## src/rtl/fpu_operand_unpacker.sv

```systemverilog
// Operand unpacker for binary32: classifies the operand, splits it into fields and
// resolves the rounding mode, behind a 2-entry skid buffer with flush.
module fpu_operand_unpacker #(
   parameter int unsigned DEPTH = 2
) (
   input  logic        clk,
   input  logic        reset,
   input  logic        flush,
   input  logic        valid_in,
   output logic        ready_out,
   output logic        valid_out,
   input  logic        ready_in,
   input  logic [4:0]  op_in,
   input  logic [2:0]  rm_in,
   input  logic [2:0]  frm,
   input  logic [31:0] a,
   output logic [4:0]  op,
   output logic [2:0]  rm,
   output logic        illegal_rm,
   output logic [23:0] man_a,
   output logic [7:0]  exp_a,
   output logic        sgn_a,
   output logic        zero_a,
   output logic        inf_a,
   output logic        sNaN_a,
   output logic        qNaN_a
);

   localparam int unsigned HEAD = 0;
   localparam int unsigned TAIL = 1;

   typedef struct packed {
      logic [4:0]  op;
      logic [2:0]  rm;
      logic        illegal_rm;
      logic [23:0] man;
      logic [7:0]  exp;
      logic        sgn;
      logic        zero;
      logic        inf;
      logic        snan;
      logic        qnan;
   } entry_t;

   typedef enum logic [1:0] {
      ST_EMPTY = 2'd0,
      ST_ONE   = 2'd1,
      ST_FULL  = 2'd2
   } state_t;

   state_t               state_q, state_d;
   entry_t [DEPTH-1:0]   ent_q, ent_d;
   logic                 ready_q, ready_d;
   entry_t               dec;
   logic                 push;
   logic                 pop;

   // Full decode of the incoming operand, done once at capture time
   always_comb begin
      logic [7:0]  e;
      logic [22:0] f;
      logic [2:0]  rm_res;
      e      = a[30:23];
      f      = a[22:0];
      rm_res = (rm_in == 3'b111) ? frm : rm_in;
      dec            = '0;
      dec.op         = op_in;
      dec.rm         = rm_res;
      dec.illegal_rm = (rm_res == 3'b101) || (rm_res == 3'b110);
      dec.sgn        = a[31];
      dec.exp        = ((e == 8'h00) && (f != 23'h0)) ? 8'h01 : e;
      dec.man        = {(e != 8'h00), f};
      dec.zero       = (a[30:0] == 31'h0);
      dec.inf        = (e == 8'hff) && (f == 23'h0);
      dec.qnan       = (e == 8'hff) && f[22];
      dec.snan       = (e == 8'hff) && !f[22] && (f[21:0] != 22'h0);
   end

   assign push      = valid_in && ready_q;
   assign valid_out = (state_q != ST_EMPTY) && !flush;
   assign pop       = valid_out && ready_in;

   // Next-state and entry movement; flush wins over everything
   always_comb begin
      state_d = state_q;
      ent_d   = ent_q;
      if (flush) begin
         state_d = ST_EMPTY;
         ent_d   = '0;
      end else begin
         case (state_q)
            ST_EMPTY: begin
               if (push) begin
                  ent_d[HEAD] = dec;
                  state_d     = ST_ONE;
               end
            end
            ST_ONE: begin
               if (push && pop) begin
                  ent_d[HEAD] = dec;
               end else if (push) begin
                  ent_d[TAIL] = dec;
                  state_d     = ST_FULL;
               end else if (pop) begin
                  state_d = ST_EMPTY;
               end
            end
            ST_FULL: begin
               if (pop) begin
                  ent_d[HEAD] = ent_q[TAIL];
                  ent_d[TAIL] = '0;
                  state_d     = ST_ONE;
               end
            end
            default: begin
               state_d = ST_EMPTY;
               ent_d   = '0;
            end
         endcase
      end
      ready_d = (state_d != ST_FULL);
   end

   always_ff @(posedge clk or negedge reset) begin
      if (!reset) begin
         state_q <= ST_EMPTY;
         ent_q   <= '0;
         ready_q <= 1'b0;
      end else begin
         state_q <= state_d;
         ent_q   <= ent_d;
         ready_q <= ready_d;
      end
   end

   assign ready_out  = ready_q;
   assign op         = ent_q[HEAD].op;
   assign rm         = ent_q[HEAD].rm;
   assign illegal_rm = ent_q[HEAD].illegal_rm;
   assign man_a      = ent_q[HEAD].man;
   assign exp_a      = ent_q[HEAD].exp;
   assign sgn_a      = ent_q[HEAD].sgn;
   assign zero_a     = ent_q[HEAD].zero;
   assign inf_a      = ent_q[HEAD].inf;
   assign sNaN_a     = ent_q[HEAD].snan;
   assign qNaN_a     = ent_q[HEAD].qnan;

   // Structural invariants of the buffer and the classifier
   a_no_push_full: assert property (@(posedge clk) disable iff (!reset)
      !((state_q == ST_FULL) && push));
   a_onehot_class: assert property (@(posedge clk) disable iff (!reset)
      $onehot0({zero_a, inf_a, sNaN_a, qNaN_a}));

endmodule
```

## config.mk

```make
export PLATFORM = ihp-sg13g2
export DESIGN_NAME = fpu_operand_unpacker
export DESIGN_NICKNAME = d
export VERILOG_FILES = /design/src/rtl/fpu_operand_unpacker.sv
export SDC_FILE = /design/constraint.sdc
export NUM_CORES = 1
export LEC_CHECK = 0
export BUFFER_PORTS_ARGS = -buffer_cell sg13g2_buf_2
export CAP_MARGIN = 40
export CORE_ASPECT_RATIO = 0.6
export CORE_UTILIZATION = 30
export DETAILED_ROUTE_END_ITERATION = 10
export MAX_ROUTING_LAYER = Metal4
export PLACE_DENSITY_LB_ADDON = 0.15
export SYNTH_ARGS = -nofsm -noshare
export SYNTH_HDL_FRONTEND = slang
export SYNTH_SLANG_ARGS = --single-unit
```

## constraint.sdc

```tcl
create_clock -name clk -period 2.4 [get_ports clk]
set_input_delay 0.36 -clock clk [delete_from_list [all_inputs] [get_ports clk]]
set_output_delay 0.36 -clock clk [all_outputs]
set_load 0.005 [all_outputs]
```

## ihp-sg13g2_excerpts/config.mk

```make
# From ihp-sg13g2/config.mk (excerpt)
# A value set with ?= is a default, which the design's own settings replace.
export DONT_USE_CELLS += \
sg13g2_lgcp_1 \
sg13g2_sighold \
sg13g2_slgcp_1 \
sg13g2_dfrbp_2
export CORE_MARGIN ?= 17.5
export PLACE_DENSITY ?= 0.65
export MIN_ROUTING_LAYER    ?= Metal2
export MAX_ROUTING_LAYER    ?= Metal5
```

## ihp-sg13g2_excerpts/tech.lef

```lef
# From ihp-sg13g2/lef/sg13g2_tech.lef (excerpt)
LAYER Metal2
  TYPE ROUTING ;
  DIRECTION VERTICAL ;
  PITCH 0.48 ;
  WIDTH 0.20 ;
END Metal2
LAYER Metal3
  TYPE ROUTING ;
  DIRECTION HORIZONTAL ;
  PITCH 0.42 ;
  WIDTH 0.20 ;
END Metal3
LAYER Metal4
  TYPE ROUTING ;
  DIRECTION VERTICAL ;
  PITCH 0.48 ;
  WIDTH 0.20 ;
END Metal4
LAYER Metal5
  TYPE ROUTING ;
  DIRECTION HORIZONTAL ;
  PITCH 0.42 ;
  WIDTH 0.20 ;
END Metal5
# From ihp-sg13g2/lef/sg13g2_stdcell.lef (excerpt)
SITE CoreSite
  CLASS CORE ;
  SIZE 0.48 BY 3.78 ;
END CoreSite
```

## ihp-sg13g2_excerpts/setRC.tcl

```tcl
# From ihp-sg13g2/setRC.tcl (excerpt)
# Resistance in kohm and capacitance in pF, per um of wire. Final timing uses extracted values instead.
set_layer_rc -layer Metal2 -resistance 2.53519E-03 -capacitance 1.69121E-04
set_layer_rc -layer Metal3 -resistance 1.54329E-03 -capacitance 1.82832E-04
set_layer_rc -layer Metal4 -resistance 6.31424E-04 -capacitance 1.66454E-04
set_layer_rc -layer Metal5 -resistance 6.84051E-04 -capacitance 8.57431E-05
set_wire_rc -signal -resistance 2.07259E-03 -capacitance 1.73072E-04
set_wire_rc -clock -resistance 2.48603E-03 -capacitance 1.44812E-04
```

## ihp-sg13g2_excerpts/cells.lib

```liberty
/* Parts of the Liberty data used for synthesis and timing (excerpt, values as in the source).
   Cells: for some kinds of gate, the type with the most instances after synthesis of the first run.
   It also covers part of the worst setup path after synthesis of the first run. Some of that path's
   arcs have their delay table, with only the index points near the path's slews and loads. Where
   several tables fit an arc's edges, the slowest sets its delay; tables that set no delay on this
   path are left out. Other cells, attributes and tables are omitted. */
/* ihp-sg13g2/lib/sg13g2_stdcell_typ_1p20V_25C.lib */
library (sg13g2_stdcell_typ_1p20V_25C) {
  delay_model : table_lookup;
  capacitive_load_unit (1,pf);
  leakage_power_unit : "1pW";
  time_unit : "1ns";
  voltage_unit : "1V";
  nom_temperature : 25;
  nom_voltage : 1.2;
  operating_conditions (sg13g2_stdcell_typ_1p20V_25C) {
    process : 1;
    temperature : 25;
    voltage : 1.2;
  }
  lu_table_template (TIMING_DELAY_7x7ds1) {
    variable_1 : input_net_transition;
    variable_2 : total_output_net_capacitance;
  }
  cell (sg13g2_a22oi_1) {
    area : 10.8486;
    cell_leakage_power : 138.865;
    pin (Y) {
      direction : "output";
      function : "!((A1*A2)+(B1*B2))";
      max_capacitance : 0.3;
      timing () {
        related_pin : "A2";
        timing_sense : negative_unate;
        timing_type : combinational;
        when : "(A1 * B1)";
        cell_fall (TIMING_DELAY_7x7ds1) {
          index_1 ("0.0186, 0.0966");
          index_2 ("0.001, 0.0234, 0.039");
          values ( \
            "0.0483823, 0.143352, 0.207556", \
            "0.0785711, 0.180684, 0.24529" \
          );
        }
      }
    }
    pin (A1) {
      direction : "input";
      capacitance : 0.00310361;
    }
    pin (A2) {
      direction : "input";
      capacitance : 0.00309569;
    }
    pin (B1) {
      direction : "input";
      capacitance : 0.00303787;
    }
    pin (B2) {
      direction : "input";
      capacitance : 0.00301539;
    }
  }
  cell (sg13g2_and4_1) {
    area : 14.5152;
    pin (X) {
      direction : "output";
      function : "(A*B*C*D)";
      max_capacitance : 0.3;
      timing () {
        related_pin : "D";
        timing_sense : positive_unate;
        timing_type : combinational;
        cell_rise (TIMING_DELAY_7x7ds1) {
          index_1 ("0.0186, 0.0966, 0.174");
          index_2 ("0.001, 0.0234");
          values ( \
            "0.139669, 0.222515", \
            "0.167619, 0.250848", \
            "0.188147, 0.272422" \
          );
        }
      }
    }
    pin (A) {
      direction : "input";
      capacitance : 0.00236977;
    }
    pin (B) {
      direction : "input";
      capacitance : 0.00249579;
    }
    pin (C) {
      direction : "input";
      capacitance : 0.00249119;
    }
    pin (D) {
      direction : "input";
      capacitance : 0.00249915;
    }
  }
  cell (sg13g2_buf_1) {
    area : 7.2576;
    cell_leakage_power : 110.317;
    pin (X) {
      direction : "output";
      function : "A";
      max_capacitance : 0.3;
    }
    pin (A) {
      direction : "input";
      capacitance : 0.00226339;
    }
  }
  cell (sg13g2_buf_2) {
    area : 9.072;
    pin (X) {
      direction : "output";
      function : "A";
      max_capacitance : 0.6;
      timing () {
        related_pin : "A";
        timing_sense : positive_unate;
        timing_type : combinational;
        cell_rise (TIMING_DELAY_7x7ds1) {
          index_1 ("0.0186, 0.0966");
          index_2 ("0.001, 0.0468, 0.078");
          values ( \
            "0.0560683, 0.126202, 0.169967", \
            "0.0935084, 0.164723, 0.20844" \
          );
        }
        cell_fall (TIMING_DELAY_7x7ds1) {
          index_1 ("0.0186, 0.0966, 0.174");
          index_2 ("0.001, 0.0468");
          values ( \
            "0.0610477, 0.122568", \
            "0.0973287, 0.160149", \
            "0.121182, 0.185907" \
          );
        }
      }
    }
    pin (A) {
      direction : "input";
      capacitance : 0.00261926;
    }
  }
  cell (sg13g2_dfrbpq_1) {
    area : 48.9888;
    cell_leakage_power : 510.516;
    pin (Q) {
      direction : "output";
      function : "IQ";
      max_capacitance : 0.3;
    }
    pin (CLK) {
      direction : "input";
      capacitance : 0.00276968;
    }
    pin (D) {
      direction : "input";
      capacitance : 0.00141962;
    }
    pin (RESET_B) {
      direction : "input";
      capacitance : 0.00508666;
    }
    ff (IQ,IQN) {
      clear : "RESET_B'";
      clocked_on : "CLK";
      next_state : "D";
    }
  }
  cell (sg13g2_inv_1) {
    area : 5.4432;
    cell_leakage_power : 63.0032;
    pin (Y) {
      direction : "output";
      function : "!(A)";
      max_capacitance : 0.3;
    }
    pin (A) {
      direction : "input";
      capacitance : 0.00286745;
    }
  }
  cell (sg13g2_nor2_1) {
    area : 7.2576;
    pin (Y) {
      direction : "output";
      function : "!(A+B)";
      max_capacitance : 0.3;
      timing () {
        related_pin : "A";
        timing_sense : negative_unate;
        timing_type : combinational;
        cell_rise (TIMING_DELAY_7x7ds1) {
          index_1 ("0.0186, 0.0966, 0.174");
          index_2 ("0.001, 0.0234");
          values ( \
            "0.0419479, 0.172917", \
            "0.0656106, 0.20404", \
            "0.078468, 0.231196" \
          );
        }
      }
    }
    pin (A) {
      direction : "input";
      capacitance : 0.00304068;
    }
    pin (B) {
      direction : "input";
      capacitance : 0.00291906;
    }
  }
  cell (sg13g2_nor3_1) {
    area : 9.072;
    cell_leakage_power : 95.0841;
    pin (Y) {
      direction : "output";
      function : "!(A+B+C)";
      max_capacitance : 0.3;
    }
    pin (A) {
      direction : "input";
      capacitance : 0.00301098;
    }
    pin (B) {
      direction : "input";
      capacitance : 0.00302226;
    }
    pin (C) {
      direction : "input";
      capacitance : 0.00289876;
    }
  }
  cell (sg13g2_o21ai_1) {
    area : 9.072;
    pin (Y) {
      direction : "output";
      function : "!((A1+A2)*B1)";
      max_capacitance : 0.3;
      timing () {
        related_pin : "B1";
        timing_sense : negative_unate;
        timing_type : combinational;
        when : "(!A1 * A2)";
        cell_rise (TIMING_DELAY_7x7ds1) {
          index_1 ("0.0186, 0.0966");
          index_2 ("0.001, 0.0234, 0.039");
          values ( \
            "0.0262113, 0.103863, 0.156151", \
            "0.049992, 0.147256, 0.200681" \
          );
        }
      }
    }
    pin (A1) {
      direction : "input";
      capacitance : 0.00337155;
    }
    pin (A2) {
      direction : "input";
      capacitance : 0.0033406;
    }
    pin (B1) {
      direction : "input";
      capacitance : 0.00320963;
    }
  }
}
```

== The excerpt's cells in the synthesized netlist of the first run ==
{| class="wikitable"
|+ Cells by type
! cell type !! number !! area (um^2)
|-
| dfrbpq_1 || 95 || 4,653.9
|-
| a22oi_1 || 76 || 824.5
|-
| buf_1 || 59 || 428.2
|-
| nor3_1 || 46 || 417.3
|-
| inv_1 || 43 || 234.1
|-
| buf_2 || 12 || 108.9
|-
| o21ai_1 || 12 || 108.9
|-
| nor2_1 || 5 || 36.3
|-
| and4_1 || 1 || 14.5
|-
| other types (18) || 116 || 1,348.1
|-
| total || 465 || 8,174.6
|}

== Worst setup path after synthesis of the first run, arc by arc ==
No wires, ideal clock.

* Path type: input-to-reg
* Input arrival: 0.3600 ns

{| class="wikitable"
|+ Arc by arc
! cell type !! pins !! transitions !! input slew (ns) !! output load (pF) !! arc delay (ns) !! arrival at the output (ns)
|-
| buf_2 || A->X || fall->fall || 0.0000 || 0.0286 || 0.0893 || 0.4493
|-
| nor2_1 || A->Y || fall->rise || 0.0553 || 0.0057 || 0.0812 || 0.5305
|-
| and4_1 || D->X || rise->rise || 0.0683 || 0.0027 || 0.1636 || 0.6941
|-
| buf_2 || A->X || rise->rise || 0.0386 || 0.0190 || 0.0933 || 0.7874
|-
| buf_2 || A->X || rise->rise || 0.0505 || 0.0315 || 0.1183 || 0.9057
|-
| a22oi_1 || A2->Y || rise->fall || 0.0749 || 0.0031 || 0.0796 || 0.9854
|-
| o21ai_1 || B1->Y || fall->rise || 0.0566 || 0.0014 || 0.0394 || 1.0248
|}

* Arrival: 1.0248 ns
* Data required time: 2.2725 ns
* Setup slack: 1.2477 ns

==> qor.csv, run 1 <==
stage,metric,value,unit
synthesis,"area leader, netlist",dfrbpq_1,
synthesis,Post-Syn Area per Cell,17.59,µm²
worst_setup_path,CP Capture Type,flop,
clocking,worst skew pair latency,0.29,ns
global_route,global route total overflow,0,
worst_setup_path,Critical Path RT,2.58,ns
clocking,post-CTS sizing,0,
global_route,initial antenna violation count,0,
sta,min Tclk post-route,1.686,ns
final_layout,antenna cells,0,
final_layout,fraction of layout cells with a size suffix above 1,0.2049,
final_layout,filler cell count,1697,
sta,Fin Clk Skew,0.005061,ns
global_route,gr usage total,0.08910,
detailed_routing,total iterations of the first detailed-routing run,4,
die,Rows,33,
worst_hold_path,hold path depth,3,
clocking,clk slew on worst S/H paths,0.03,ns
final_layout,most frequent cells in the layout,"buf_2 (98), dfrbpq_1 (95), a22oi_1 (76)",
detailed_routing,routed vias/inst,6.484,
clocking,"Hold-fix buffers, CTS",0,
pwr,LEAKAGE,1.107,µW
final_layout,fin nets,615,
clocking,clock tree sinks,95,
clocking,H-tree depth,4,
synthesis,mux share of post-synthesis cell area,0.002220,
synthesis,Area contributors post-synth,"dfrbpq_1 (57%), a22oi_1 (10%), a21o_1 (6.5%)",
detailed_routing,routed wl Metal3,9.371,mm
global_route,largest net degree at the start of global routing,17,
die,full die area,40420,µm²
clocking,worst-case clock buffer depth,2,
die,Initial Util,0.3083,
worst_setup_path,CP Max Fanout,8,
detailed_routing,wl on Metal2,9.174,mm
synthesis,sequential fraction of the synthesis area,0.5693,
detailed_routing,# DRC,0,
synthesis,YS warnings,1,
status,status,finished with violations,
placed_design,global placer's final weighted congestion,0.6217,
worst_hold_path,min-delay src,op_in[1],
worst_setup_path,arrival time worst endpoint,1.87,ns
worst_setup_path,worst r2r path cells,8,
synthesis,post-synthesis compound-gate area fraction,0.1974,
detailed_routing,Detailed Route Iter0 Violations,175,
detailed_routing,post-route ant nets,0,
placed_design,Port Buf Inserts,95,
clocking,root buf cell,buf_8,
detailed_routing,wire length on Metal4,483,µm
worst_hold_path,Hold EP,ent_q[88],
worst_setup_path,critical path class,reg2reg,
synthesis,Syn Std Cell Area,8178,µm²
synthesis,post-synthesis simple-gate area fraction,0.1181,
status,failing checks,fanout limit,
worst_setup_path,Critical R2R Capture,man_a[18],
detailed_routing,vias,3670,
detailed_routing,routed len/inst,33.62,µm
die,n_taps,0,
sta,RSZ-0062 raised after global routing,false,
clocking,CTS tree,built,
worst_setup_path,r2r startpoint,state_q[1],
synthesis,top-area cell type share of the netlist area,0.5693,
synthesis,synthesized instance count,465,
placed_design,hpwl dp,15.21,mm
detailed_routing,WL final,19.03,mm
synthesis,"Net Count, Synth",513,
placed_design,instance area at placement,8863,µm²
die,I/O Pins,96,
synthesis,largest family of logic cells by synthesized area,compound AO/OA/AOI/OAI gates,
flow_run,maxcap violations,0,
sta,Final Slew Violations,0,
clocking,number of setup buffers added after CTS,0,
sta,setup TNS,0,ns
synthesis,number of distinct library cells after synthesis,27,
final_layout,P&R area growth vs syn,17.62,%
worst_setup_path,r2r setup slk,0.71,ns
sta,max_slew headroom,0.8382,
die,die width,248.1,µm
synthesis,post-synthesis xor/xnor area fraction,0.005327,
final_layout,Final Cell Area,9618,µm²
sta,Worst Max-Slew Pin Slew,0.4057,ns
sta,number of max-fanout violations in the final report,1,
die,core area,26520,µm²
sta,Setup Viol. Count Final,0,
sta,Max Clock Freq,593.2,MHz
sta,final hold violations,0,
worst_setup_path,Critical Path Start Type,flop,
synthesis,Seq cells post-synth,95,
pwr,Max VDD drop,4925,µV
worst_hold_path,worst hold-check path type,in2reg,
global_route,vias in the first global route,4227,
global_route,first-pass GRT wire length,29.15,mm
final_layout,"commonest non-fill, non-tap cell in the layout",buf_2,
die,DIE HEIGHT,162.9,µm
sta,Final Cycle Share,0.7024,
clocking,CTS Buf Count,17,
pwr,P per Cell Area,417.1,nW/µm²
==> per-stage QoR <==
step             util  total power, µW  worst slack (ns)  hold WS [ns]  std cells
5_1_grt        0.3626             4143            0.5349        0.2572        566
2_1_floorplan       -             2425             1.248        0.2631        465
3_5_place_dp   0.3342             2561            0.7315        0.2778        548
6_report       0.3626             4012            0.7143        0.2734        566
4_1_cts        0.3626             4047            0.7190        0.2493        566
3_3_place_gp   0.3342             2561            0.7644        0.2750        548
==> critical path: stages, from the launching register on <==
cell,delay [ns]
dfrbpq_1,0.24
buf_1,0.17
xnor2_1,0.09
o21ai_1,0.26
buf_1,0.21
buf_1,0.20
buf_1,0.21
nor3_1,0.08
a21o_1,0.11
==> worst max path at each step <==
stage | from | endpoint | slack (ns)
2_1_floorplan | flush | ent_q[51] | 1.25
3_3_place_gp | ready_in | man_a[17] | 0.76
3_5_place_dp | state_q[1] | man_a[17] | 0.73
4_1_cts | state_q[1] | man_a[18] | 0.72
5_1_grt | state_q[1] | man_a[14] | 0.53
6_report | state_q[1] | man_a[18] | 0.71
==> cell families (layout without fill, tap and decap cells) <==
logic type	count (synthesis)	in the layout
AO/OA/AOI/OAI	142	142
buffers and inverters	119	220
AND/OR/NAND/NOR	105	105
flip-flops	95	95
XOR/XNOR	3	3
multiplexers	1	1
==> where the power goes <==
part | total (µW) | internal (µW) | switching, µW
combinational | 273 | 118 | 155
clock | 1480 | 998 | 479
sequential | 2260 | 2230 | 26.5
==> synth_stat cells <==
master	number
dfrbpq_1	95
a22oi_1	76
buf_1	59
nor3_1	46
inv_1	43
a21o_1	42
nor2b_1	14
nand2_1	13
buf_2	12
o21ai_1	12
nor4_1	10
a221oi_1	7
and2_1	6
a21oi_1	5
nor2_1	5
buf_8	4
nand4_1	4
nand3b_1	2
xnor2_1	2
and4_1	1
buf_4	1
mux2_1	1
nand2b_1	1
nor2b_2	1
or2_1	1
or3_1	1
xor2_1	1
==> registers in the layout, summed over array words and instances (netlist names), 2 cells and up <==
name,flops
ent_q,46
man_a,24
rm,3
state_q,2
exp_a,8
op,5
==> cell type report <==
class                           instances  area, µm²  share of cell area
Timing Repair Buffer                  159       1332              0.1385
Sequential cell                        95       4654              0.4839
Inverter                               43      234.1             0.02434
Multi-Input combinational cell        251       2644              0.2749
Clock buffer                           17      749.3             0.07791
Clock inverter                          1      5.443           0.0005659
==> layer usage <==
layer	vias to the layer above	part of all wire	global-route usage
Metal1	1899	-	-
Metal3	58	0.49	0.1136
Metal2	1713	0.48	0.1436
Metal4	0	0.025	0.002537
Metal5	-	0	-
(Power assumes the default switching activity.)
==> run 2: changes to the inputs <==
Clock period 2.4 ns to 1.45 ns, I/O delays scaled along.
==> qor.csv, run 2 (same netlist as run 1, synthesis figures left out) <==
stage,metric,value,unit,change
placed_design,hpwl dp,15.68,mm,+3.1%
pwr,clock power share,0.369,,about the same
die,n_taps,0,,unchanged
pwr,cell internal pwr,5566,µW,+66%
detailed_routing,routed wl Metal3,9.811,mm,+4.7%
clocking,clk slew on worst S/H paths,0.03,ns,about the same
final_layout,max reg flops,46,,unchanged
final_layout,P&R area growth vs syn,19.77,%,
detailed_routing,post-route ant nets,0,,unchanged
detailed_routing,routed len/inst,34.22,µm,+1.8%
worst_setup_path,Critical Path RT,1.63,ns,-0.95 ns
clocking,worst-case clock buffer depth,2,,unchanged
global_route,gr usage total,0.09273,,+0.003635
sta,Max Clock Freq,761.7,MHz,+28%
pwr,sw frac,0.1669,,+0.002230
placed_design,setup slack at placement,0.1302,ns,-0.6013 ns
pwr,Sequential Power Share,0.560,,-0.004
global_route,global route total overflow,0,,unchanged
worst_setup_path,"slowest stage delay, CP",0.30,ns,+0.04 ns
worst_setup_path,Critical Path Start Type,flop,,
final_layout,most frequent cells in the layout,"buf_2 (113), dfrbpq_1 (94), a22oi_1 (76)",,
worst_setup_path,most frequent CP cell,buf_2,,
sta,Worst Max-Slew Pin Slew,0.3256,ns,-0.08009 ns
worst_setup_path,CP Capture Type,flop,,
detailed_routing,WL final,19.71,mm,+3.6%
clocking,CTS tree,built,,
detailed_routing,# DRC,0,,unchanged
worst_setup_path,Top delay family on crit path,simple AND/OR/NAND/NOR gates,,
final_layout,antenna cells,0,,unchanged
global_route,initial antenna violation count,0,,unchanged
global_route,largest net degree at the start of global routing,17,,unchanged
die,DIE HEIGHT,162.9,µm,unchanged
sta,final hold violations,0,,unchanged
pwr,Max VDD drop,6365,µV,+29%
worst_setup_path,CP Max Fanout,6,,-2
detailed_routing,Detailed Route Iter0 Violations,166,,-5.1%
sta,Final Slew Violations,0,,unchanged
global_route,first-pass GRT wire length,29.92,mm,+2.6%
sta,number of max-fanout violations in the final report,1,,unchanged
status,status,finished with violations,,
sta,setup TNS,0,ns,unchanged
worst_setup_path,CP bufs+invs,3,,-1
detailed_routing,routed vias/inst,6.427,,-0.88%
final_layout,Top reg by flops,ent_q,,
pwr,Comb pwr share,0.072,,+0.004
detailed_routing,total iterations of the first detailed-routing run,4,,unchanged
placed_design,global placer's final weighted congestion,0.6204,,-0.21%
sta,Setup Viol. Count Final,0,,unchanged
worst_setup_path,cell chain of the critical path,"nor2b_1, and4_1, buf_2, buf_2, a22oi_1, inv_1",,
detailed_routing,vias,3702,,+0.87%
clocking,H-tree depth,4,,unchanged
final_layout,fin nets,625,,+1.6%
die,Initial Util,0.3083,,unchanged
sta,max_slew headroom,0.8701,,+0.03194
worst_hold_path,worst hold-check path type,in2reg,,
pwr,LEAKAGE,1.099,µW,-0.77%
detailed_routing,wl on Metal2,9.739,mm,+6.2%
final_layout,"commonest non-fill, non-tap cell in the layout",buf_2,,
worst_setup_path,arrival time worst endpoint,1.49,ns,-0.38 ns
pwr,P per Cell Area,682.3,nW/µm²,+64%
sta,Fin Clk Skew,0.004457,ns,-0.0006043 ns
clocking,"Hold-fix buffers, CTS",0,,unchanged
die,core area,26520,µm²,unchanged
clocking,worst skew pair latency,0.30,ns,about the same
worst_setup_path,critical path class,reg2reg,,
die,I/O Pins,96,,unchanged
sta,Final Cycle Share,0.9054,,+0.2030
clocking,root buf cell,buf_8,,
sta,min Tclk post-route,1.313,ns,-0.3729 ns
detailed_routing,wire length on Metal4,161,µm,-67%
flow_run,maxcap violations,0,,unchanged
worst_setup_path,CP max stage cell,and4_1,,
clocking,number of setup buffers added after CTS,0,,unchanged
final_layout,fraction of layout cells with a size suffix above 1,0.2396,,+0.03464
clocking,CTS Buf Count,17,,unchanged
pwr,Net Switching,1115,µW,+69%
worst_setup_path,r2r setup slk,0.14,ns,-0.58 ns
die,full die area,40420,µm²,unchanged
clocking,clock tree sinks,95,,unchanged
sta,post-route setup slack,0.1372,ns,-0.5771 ns
sta,RSZ-0062 raised after global routing,false,,
status,failing checks,fanout limit,,
die,die width,248.1,µm,unchanged
die,Rows,33,,unchanged
placed_design,Port Buf Inserts,95,,unchanged
global_route,vias in the first global route,4167,,-1.4%
run 2: worst min-delay path, delay by kind of cell:
kind,cells,cell delay [ns]
compound gates,1,0.07
buf+inv,2,0.09
run 2: metal layers:
layer / vias up / GRT usage / part of all wire
Metal1: 1931 / - / -
Metal2: 1733 / 0.1499 / 0.49
Metal3: 38 / 0.1199 / 0.50
Metal4: 0 / 0 / 0.0082
Metal5: - / - / 0
run 2: repair_timing:
action / CTS / global route
pin swaps: 0 / 0
endpoints found under the setup margin: 1 / 1
hold endpoints to repair: 0 / 0
resized for setup: 1 / 2
run 2: power by group through the flow:
| stage | Combinational (µW) | Sequential, µW | Clock [µW] |
|---|---|---|---|
| 6_report | 478 | 3740 | 2460 |
| 5_1_grt | 538 | 3750 | 2600 |
| 3_5_place_dp | 488 | 3770 | 0 |
| 4_1_cts | 490 | 3740 | 2500 |
| 2_1_floorplan | 255 | 3760 | 0 |
| 3_3_place_gp | 486 | 3770 | 0 |
run 2: per-stage QoR:
| stage | power [µW] | hold slack [ns] | instances | cell area (µm²) | util |
|---|---|---|---|---|---|
| 2_1_floorplan | 4013 | 0.2631 | 465 | 8178 | - |
| 3_3_place_gp | 4259 | 0.2798 | 558 | 9034 | 0.3406 |
| 5_1_grt | 6888 | 0.1075 | 576 | 9794 | 0.3692 |
| 3_5_place_dp | 4263 | 0.2822 | 558 | 9034 | 0.3406 |
| 6_report | 6682 | 0.1242 | 576 | 9794 | 0.3692 |
| 4_1_cts | 6734 | 0.1047 | 576 | 9791 | 0.3691 |
run 2: worst paths after layout:
path,startpoint,endpoint,depth (start not counted)
worst max-delay path,state_q[0],ent_q[90],6
worst min-delay path,a[31],ent_q[50],3
worst max register to register,state_q[0],ent_q[90],6
worst min register to register,ent_q[47],ent_q[47],2
max in group asynchronous,reset,ent_q[84],3
min in group asynchronous,reset,exp_a[7],1
run 2: layout make-up:
class                      instances  area, µm²
multi-input combinational        251       2644
clock inverter                     1      5.443
inverter                          43      235.9
sequential                        95       4656
timing repair buffer             169       1504
fill                            1699      16730
clock buffer                      17      749.3
==> run 3: changes to the inputs <==
Settings changed: ABC_AREA from default to 1, SLEW_MARGIN from default to 20.
==> qor.csv, run 3 <==
stage,metric,value,unit,change
worst_setup_path,r2r startpoint,state_q[1],,
die,n_taps,0,,unchanged
clocking,CTS tree,built,,
worst_setup_path,crit path capture,valid_out,,
sta,RSZ-0062 raised after global routing,false,,
synthesis,top-area cell type share of the netlist area,0.5584,,-0.01087
synthesis,Post-synth top cells,"nand2_1 (116), dfrbpq_1 (95), o21ai_1 (93)",,
synthesis,Synth Flop Type,dfrbpq_1,,
placed_design,global placer's final weighted congestion,0.6209,,about the same
worst_setup_path,crit path from,state_q[1],,
sta,setup TNS,0,ns,unchanged
detailed_routing,routed vias/inst,5.863,,-8.8%
synthesis,sequential fraction of the synthesis area,0.5584,,-0.01087
global_route,gr usage total,0.08616,,-0.006575
worst_setup_path,Critical Path RT,1.23,ns,-0.40 ns
status,failing checks,fanout limit,,
synthesis,"area leader, netlist",dfrbpq_1,,
sta,Final Slew Violations,0,,unchanged
sta,final hold violations,0,,unchanged
die,full die area,41060,µm²,+1.6%
synthesis,post-synthesis simple-gate area fraction,0.1526,,+0.03454
sta,number of max-fanout violations in the final report,1,,unchanged
global_route,global route total overflow,0,,unchanged
detailed_routing,routed len/inst,29.37,µm,-14%
clocking,clk slew on worst S/H paths,0.03,ns,about the same
final_layout,fin nets,679,,+8.6%
placed_design,hpwl dp,14.76,mm,-5.8%
synthesis,number of distinct library cells after synthesis,29,,+7.4%
clocking,CTS Buf Count,17,,unchanged
synthesis,YS warnings,1,,unchanged
worst_setup_path,most frequent CP cell,buf_2,,
placed_design,Port Buf Inserts,95,,unchanged
global_route,first-pass GRT wire length,28.76,mm,-3.9%
sta,max_slew headroom,0.8941,,+0.02397
status,status,finished with violations,,
final_layout,max reg flops,46,,unchanged
detailed_routing,total iterations of the first detailed-routing run,4,,unchanged
final_layout,Top reg by flops,ent_q,,
synthesis,post-synthesis xor/xnor area fraction,0.001742,,-0.003585
clocking,worst-case clock buffer depth,2,,unchanged
global_route,vias in the first global route,4236,,+1.7%
worst_setup_path,r2r setup slk,0.18,ns,+0.04 ns
worst_setup_path,critical path class,reg2out,,
die,Initial Util,0.3114,,+0.003139
worst_setup_path,"slowest stage delay, CP",0.22,ns,-0.08 ns
die,die width,250.2,µm,+0.82%
detailed_routing,post-route ant nets,0,,unchanged
worst_setup_path,cell chain of the critical path,"inv_2, buf_1, buf_2, a21oi_1, buf_2",,
worst_setup_path,CP Max Fanout,7,,+1
synthesis,synthesized instance count,519,,+12%
synthesis,largest family of logic cells by synthesized area,compound AO/OA/AOI/OAI gates,,
worst_setup_path,worst r2r path cells,6,,unchanged
sta,post-route setup slack,0.1522,ns,+0.01503 ns
pwr,LEAKAGE,1.105,µW,+0.53%
die,I/O Pins,96,,unchanged
sta,Fin Clk Skew,0.007133,ns,+0.002676 ns
clocking,H-tree depth,4,,unchanged
sta,Max Clock Freq,770.6,MHz,+1.2%
die,Rows,33,,unchanged
final_layout,fraction of layout cells with a size suffix above 1,0.2365,,-0.003075
worst_setup_path,Crit. path cell count,5,,-1
synthesis,Syn Std Cell Area,8335,µm²,+1.9%
final_layout,most frequent cells in the layout,"nand2_1 (116), buf_2 (107), dfrbpq_1 (94)",,
placed_design,setup slack at placement,0.1002,ns,-0.02995 ns
final_layout,antenna cells,0,,unchanged
synthesis,post-synthesis compound-gate area fraction,0.1609,,-0.03649
final_layout,P&R area growth vs syn,17.98,%,
final_layout,register area,4656,µm²,unchanged
detailed_routing,vias,3694,,-0.22%
pwr,P per Cell Area,709.3,nW/µm²,+4.0%
sta,Final Cycle Share,0.8950,,-0.01036
sta,Worst Max-Slew Pin Slew,0.2655,ns,-0.06009 ns
detailed_routing,Detailed Route Iter0 Violations,140,,-16%
final_layout,filler cell count,1762,,+3.7%
worst_setup_path,CP max stage cell,dfrbpq_2,,
worst_setup_path,CP Capture Type,output pin,,
sta,min Tclk post-route,1.298,ns,-0.01503 ns
worst_setup_path,Critical Path Start Type,flop,,
clocking,clock tree sinks,95,,unchanged
pwr,Max VDD drop,8309,µV,+31%
clocking,worst skew pair latency,0.30,ns,about the same
clocking,"Hold-fix buffers, CTS",0,,unchanged
worst_setup_path,Top delay family on crit path,buffers and inverters,,
clocking,root buf cell,buf_8,,
synthesis,Area contributors post-synth,"dfrbpq_1 (56%), o21ai_1 (10%), nand2_1 (10%)",,
worst_hold_path,worst hold-check path type,in2reg,,
die,DIE HEIGHT,164.1,µm,+0.76%
synthesis,mux share of post-synthesis cell area,0,,-0.002220
synthesis,Seq cells post-synth,95,,unchanged
worst_setup_path,Critical R2R Capture,exp_a[6],,
detailed_routing,# DRC,0,,unchanged
synthesis,"Net Count, Synth",567,,+11%
sta,Setup Viol. Count Final,0,,unchanged
flow_run,maxcap violations,0,,unchanged
detailed_routing,WL final,18.51,mm,-6.1%
clocking,number of setup buffers added after CTS,0,,unchanged
worst_setup_path,CP bufs+invs,4,,+1
die,core area,26760,µm²,+0.90%
final_layout,"commonest non-fill, non-tap cell in the layout",nand2_1,,
global_route,initial antenna violation count,0,,unchanged
final_layout,multi-input logic area,2629,µm²,-0.55%
synthesis,most frequent cell after synthesis,nand2_1,,
synthesis,Post-Syn Area per Cell,16.06,µm²,-8.7%
global_route,largest net degree at the start of global routing,17,,unchanged
worst_setup_path,arrival time worst endpoint,1.08,ns,-0.41 ns
run 3: cell type report:
| cell class | count | share of cell area |
|---|---|---|
| multi-input combinational | 301 | 0.2673 |
| sequential | 95 | 0.4734 |
| clock inverter | 1 | 0.0005535 |
| inverter | 56 | 0.03413 |
| clock buffer | 17 | 0.07620 |
| timing repair buffer | 160 | 0.1483 |
run 3: routing by layer:
| layer | wire length, µm | vias to the layer above | GRT usage |
|---|---|---|---|
| Metal1 | - | 1970 | - |
| Metal2 | 8963 | 1703 | 0.1337 |
| Metal3 | 9480 | 21 | 0.1160 |
| Metal4 | 62 | 0 | 0 |
| Metal5 | 0 | - | - |
run 3: stage by stage:
stage	cells	util	total power, µW	instance area (µm²)	hold slack (ns)
after detailed placement	612	0.3391	4567	9076	0.2808
after CTS	630	0.3673	7030	9830	0.08771
final	630	0.3674	6975	9834	0.1048
after floorplan	519	-	4281	8335	0.2652
after global placement	612	0.3391	4562	9076	0.2770
after global routing	630	0.3674	7215	9834	0.07077
run 3: worst min-delay path by stage:
stage,startpoint,endpoint,slack [ns],depth (start not counted)
after global placement,ent_q[66],ent_q[66],0.28,2
after detailed placement,ent_q[65],ent_q[65],0.28,2
after global routing,a[6],ent_q[65],0.07,3
after CTS,op_in[3],ent_q[90],0.09,3
final,op_in[4],ent_q[91],0.10,3
after floorplan,exp_a[1],exp_a[1],0.27,2
run 3: worst register-to-register path: cells and delay by family, from the launching register on:
family	cells	stage delay [ns]
buf+inv	4	0.67
compound gates	2	0.25
flops	1	0.22
run 3: power by group:
part	total (µW)	internal (µW)	switching, µW
clock	2460	1650	804
sequential	3900	3820	74.9
combinational	621	261	360
run 3: cells by family after synthesis:
group | after synthesis
flip-flops | 95
AND/OR/NAND/NOR | 161
XOR/XNOR | 1
buffers and inverters | 123
AO/OA/AOI/OAI | 139
run 3: what timing repair did:
| item | CTS | global route |
|---|---|---|
| endpoints found under the hold margin | 0 | 0 |
| endpoints found under the setup margin | 0 | 2 |
| gates resized for setup | 0 | 2 |
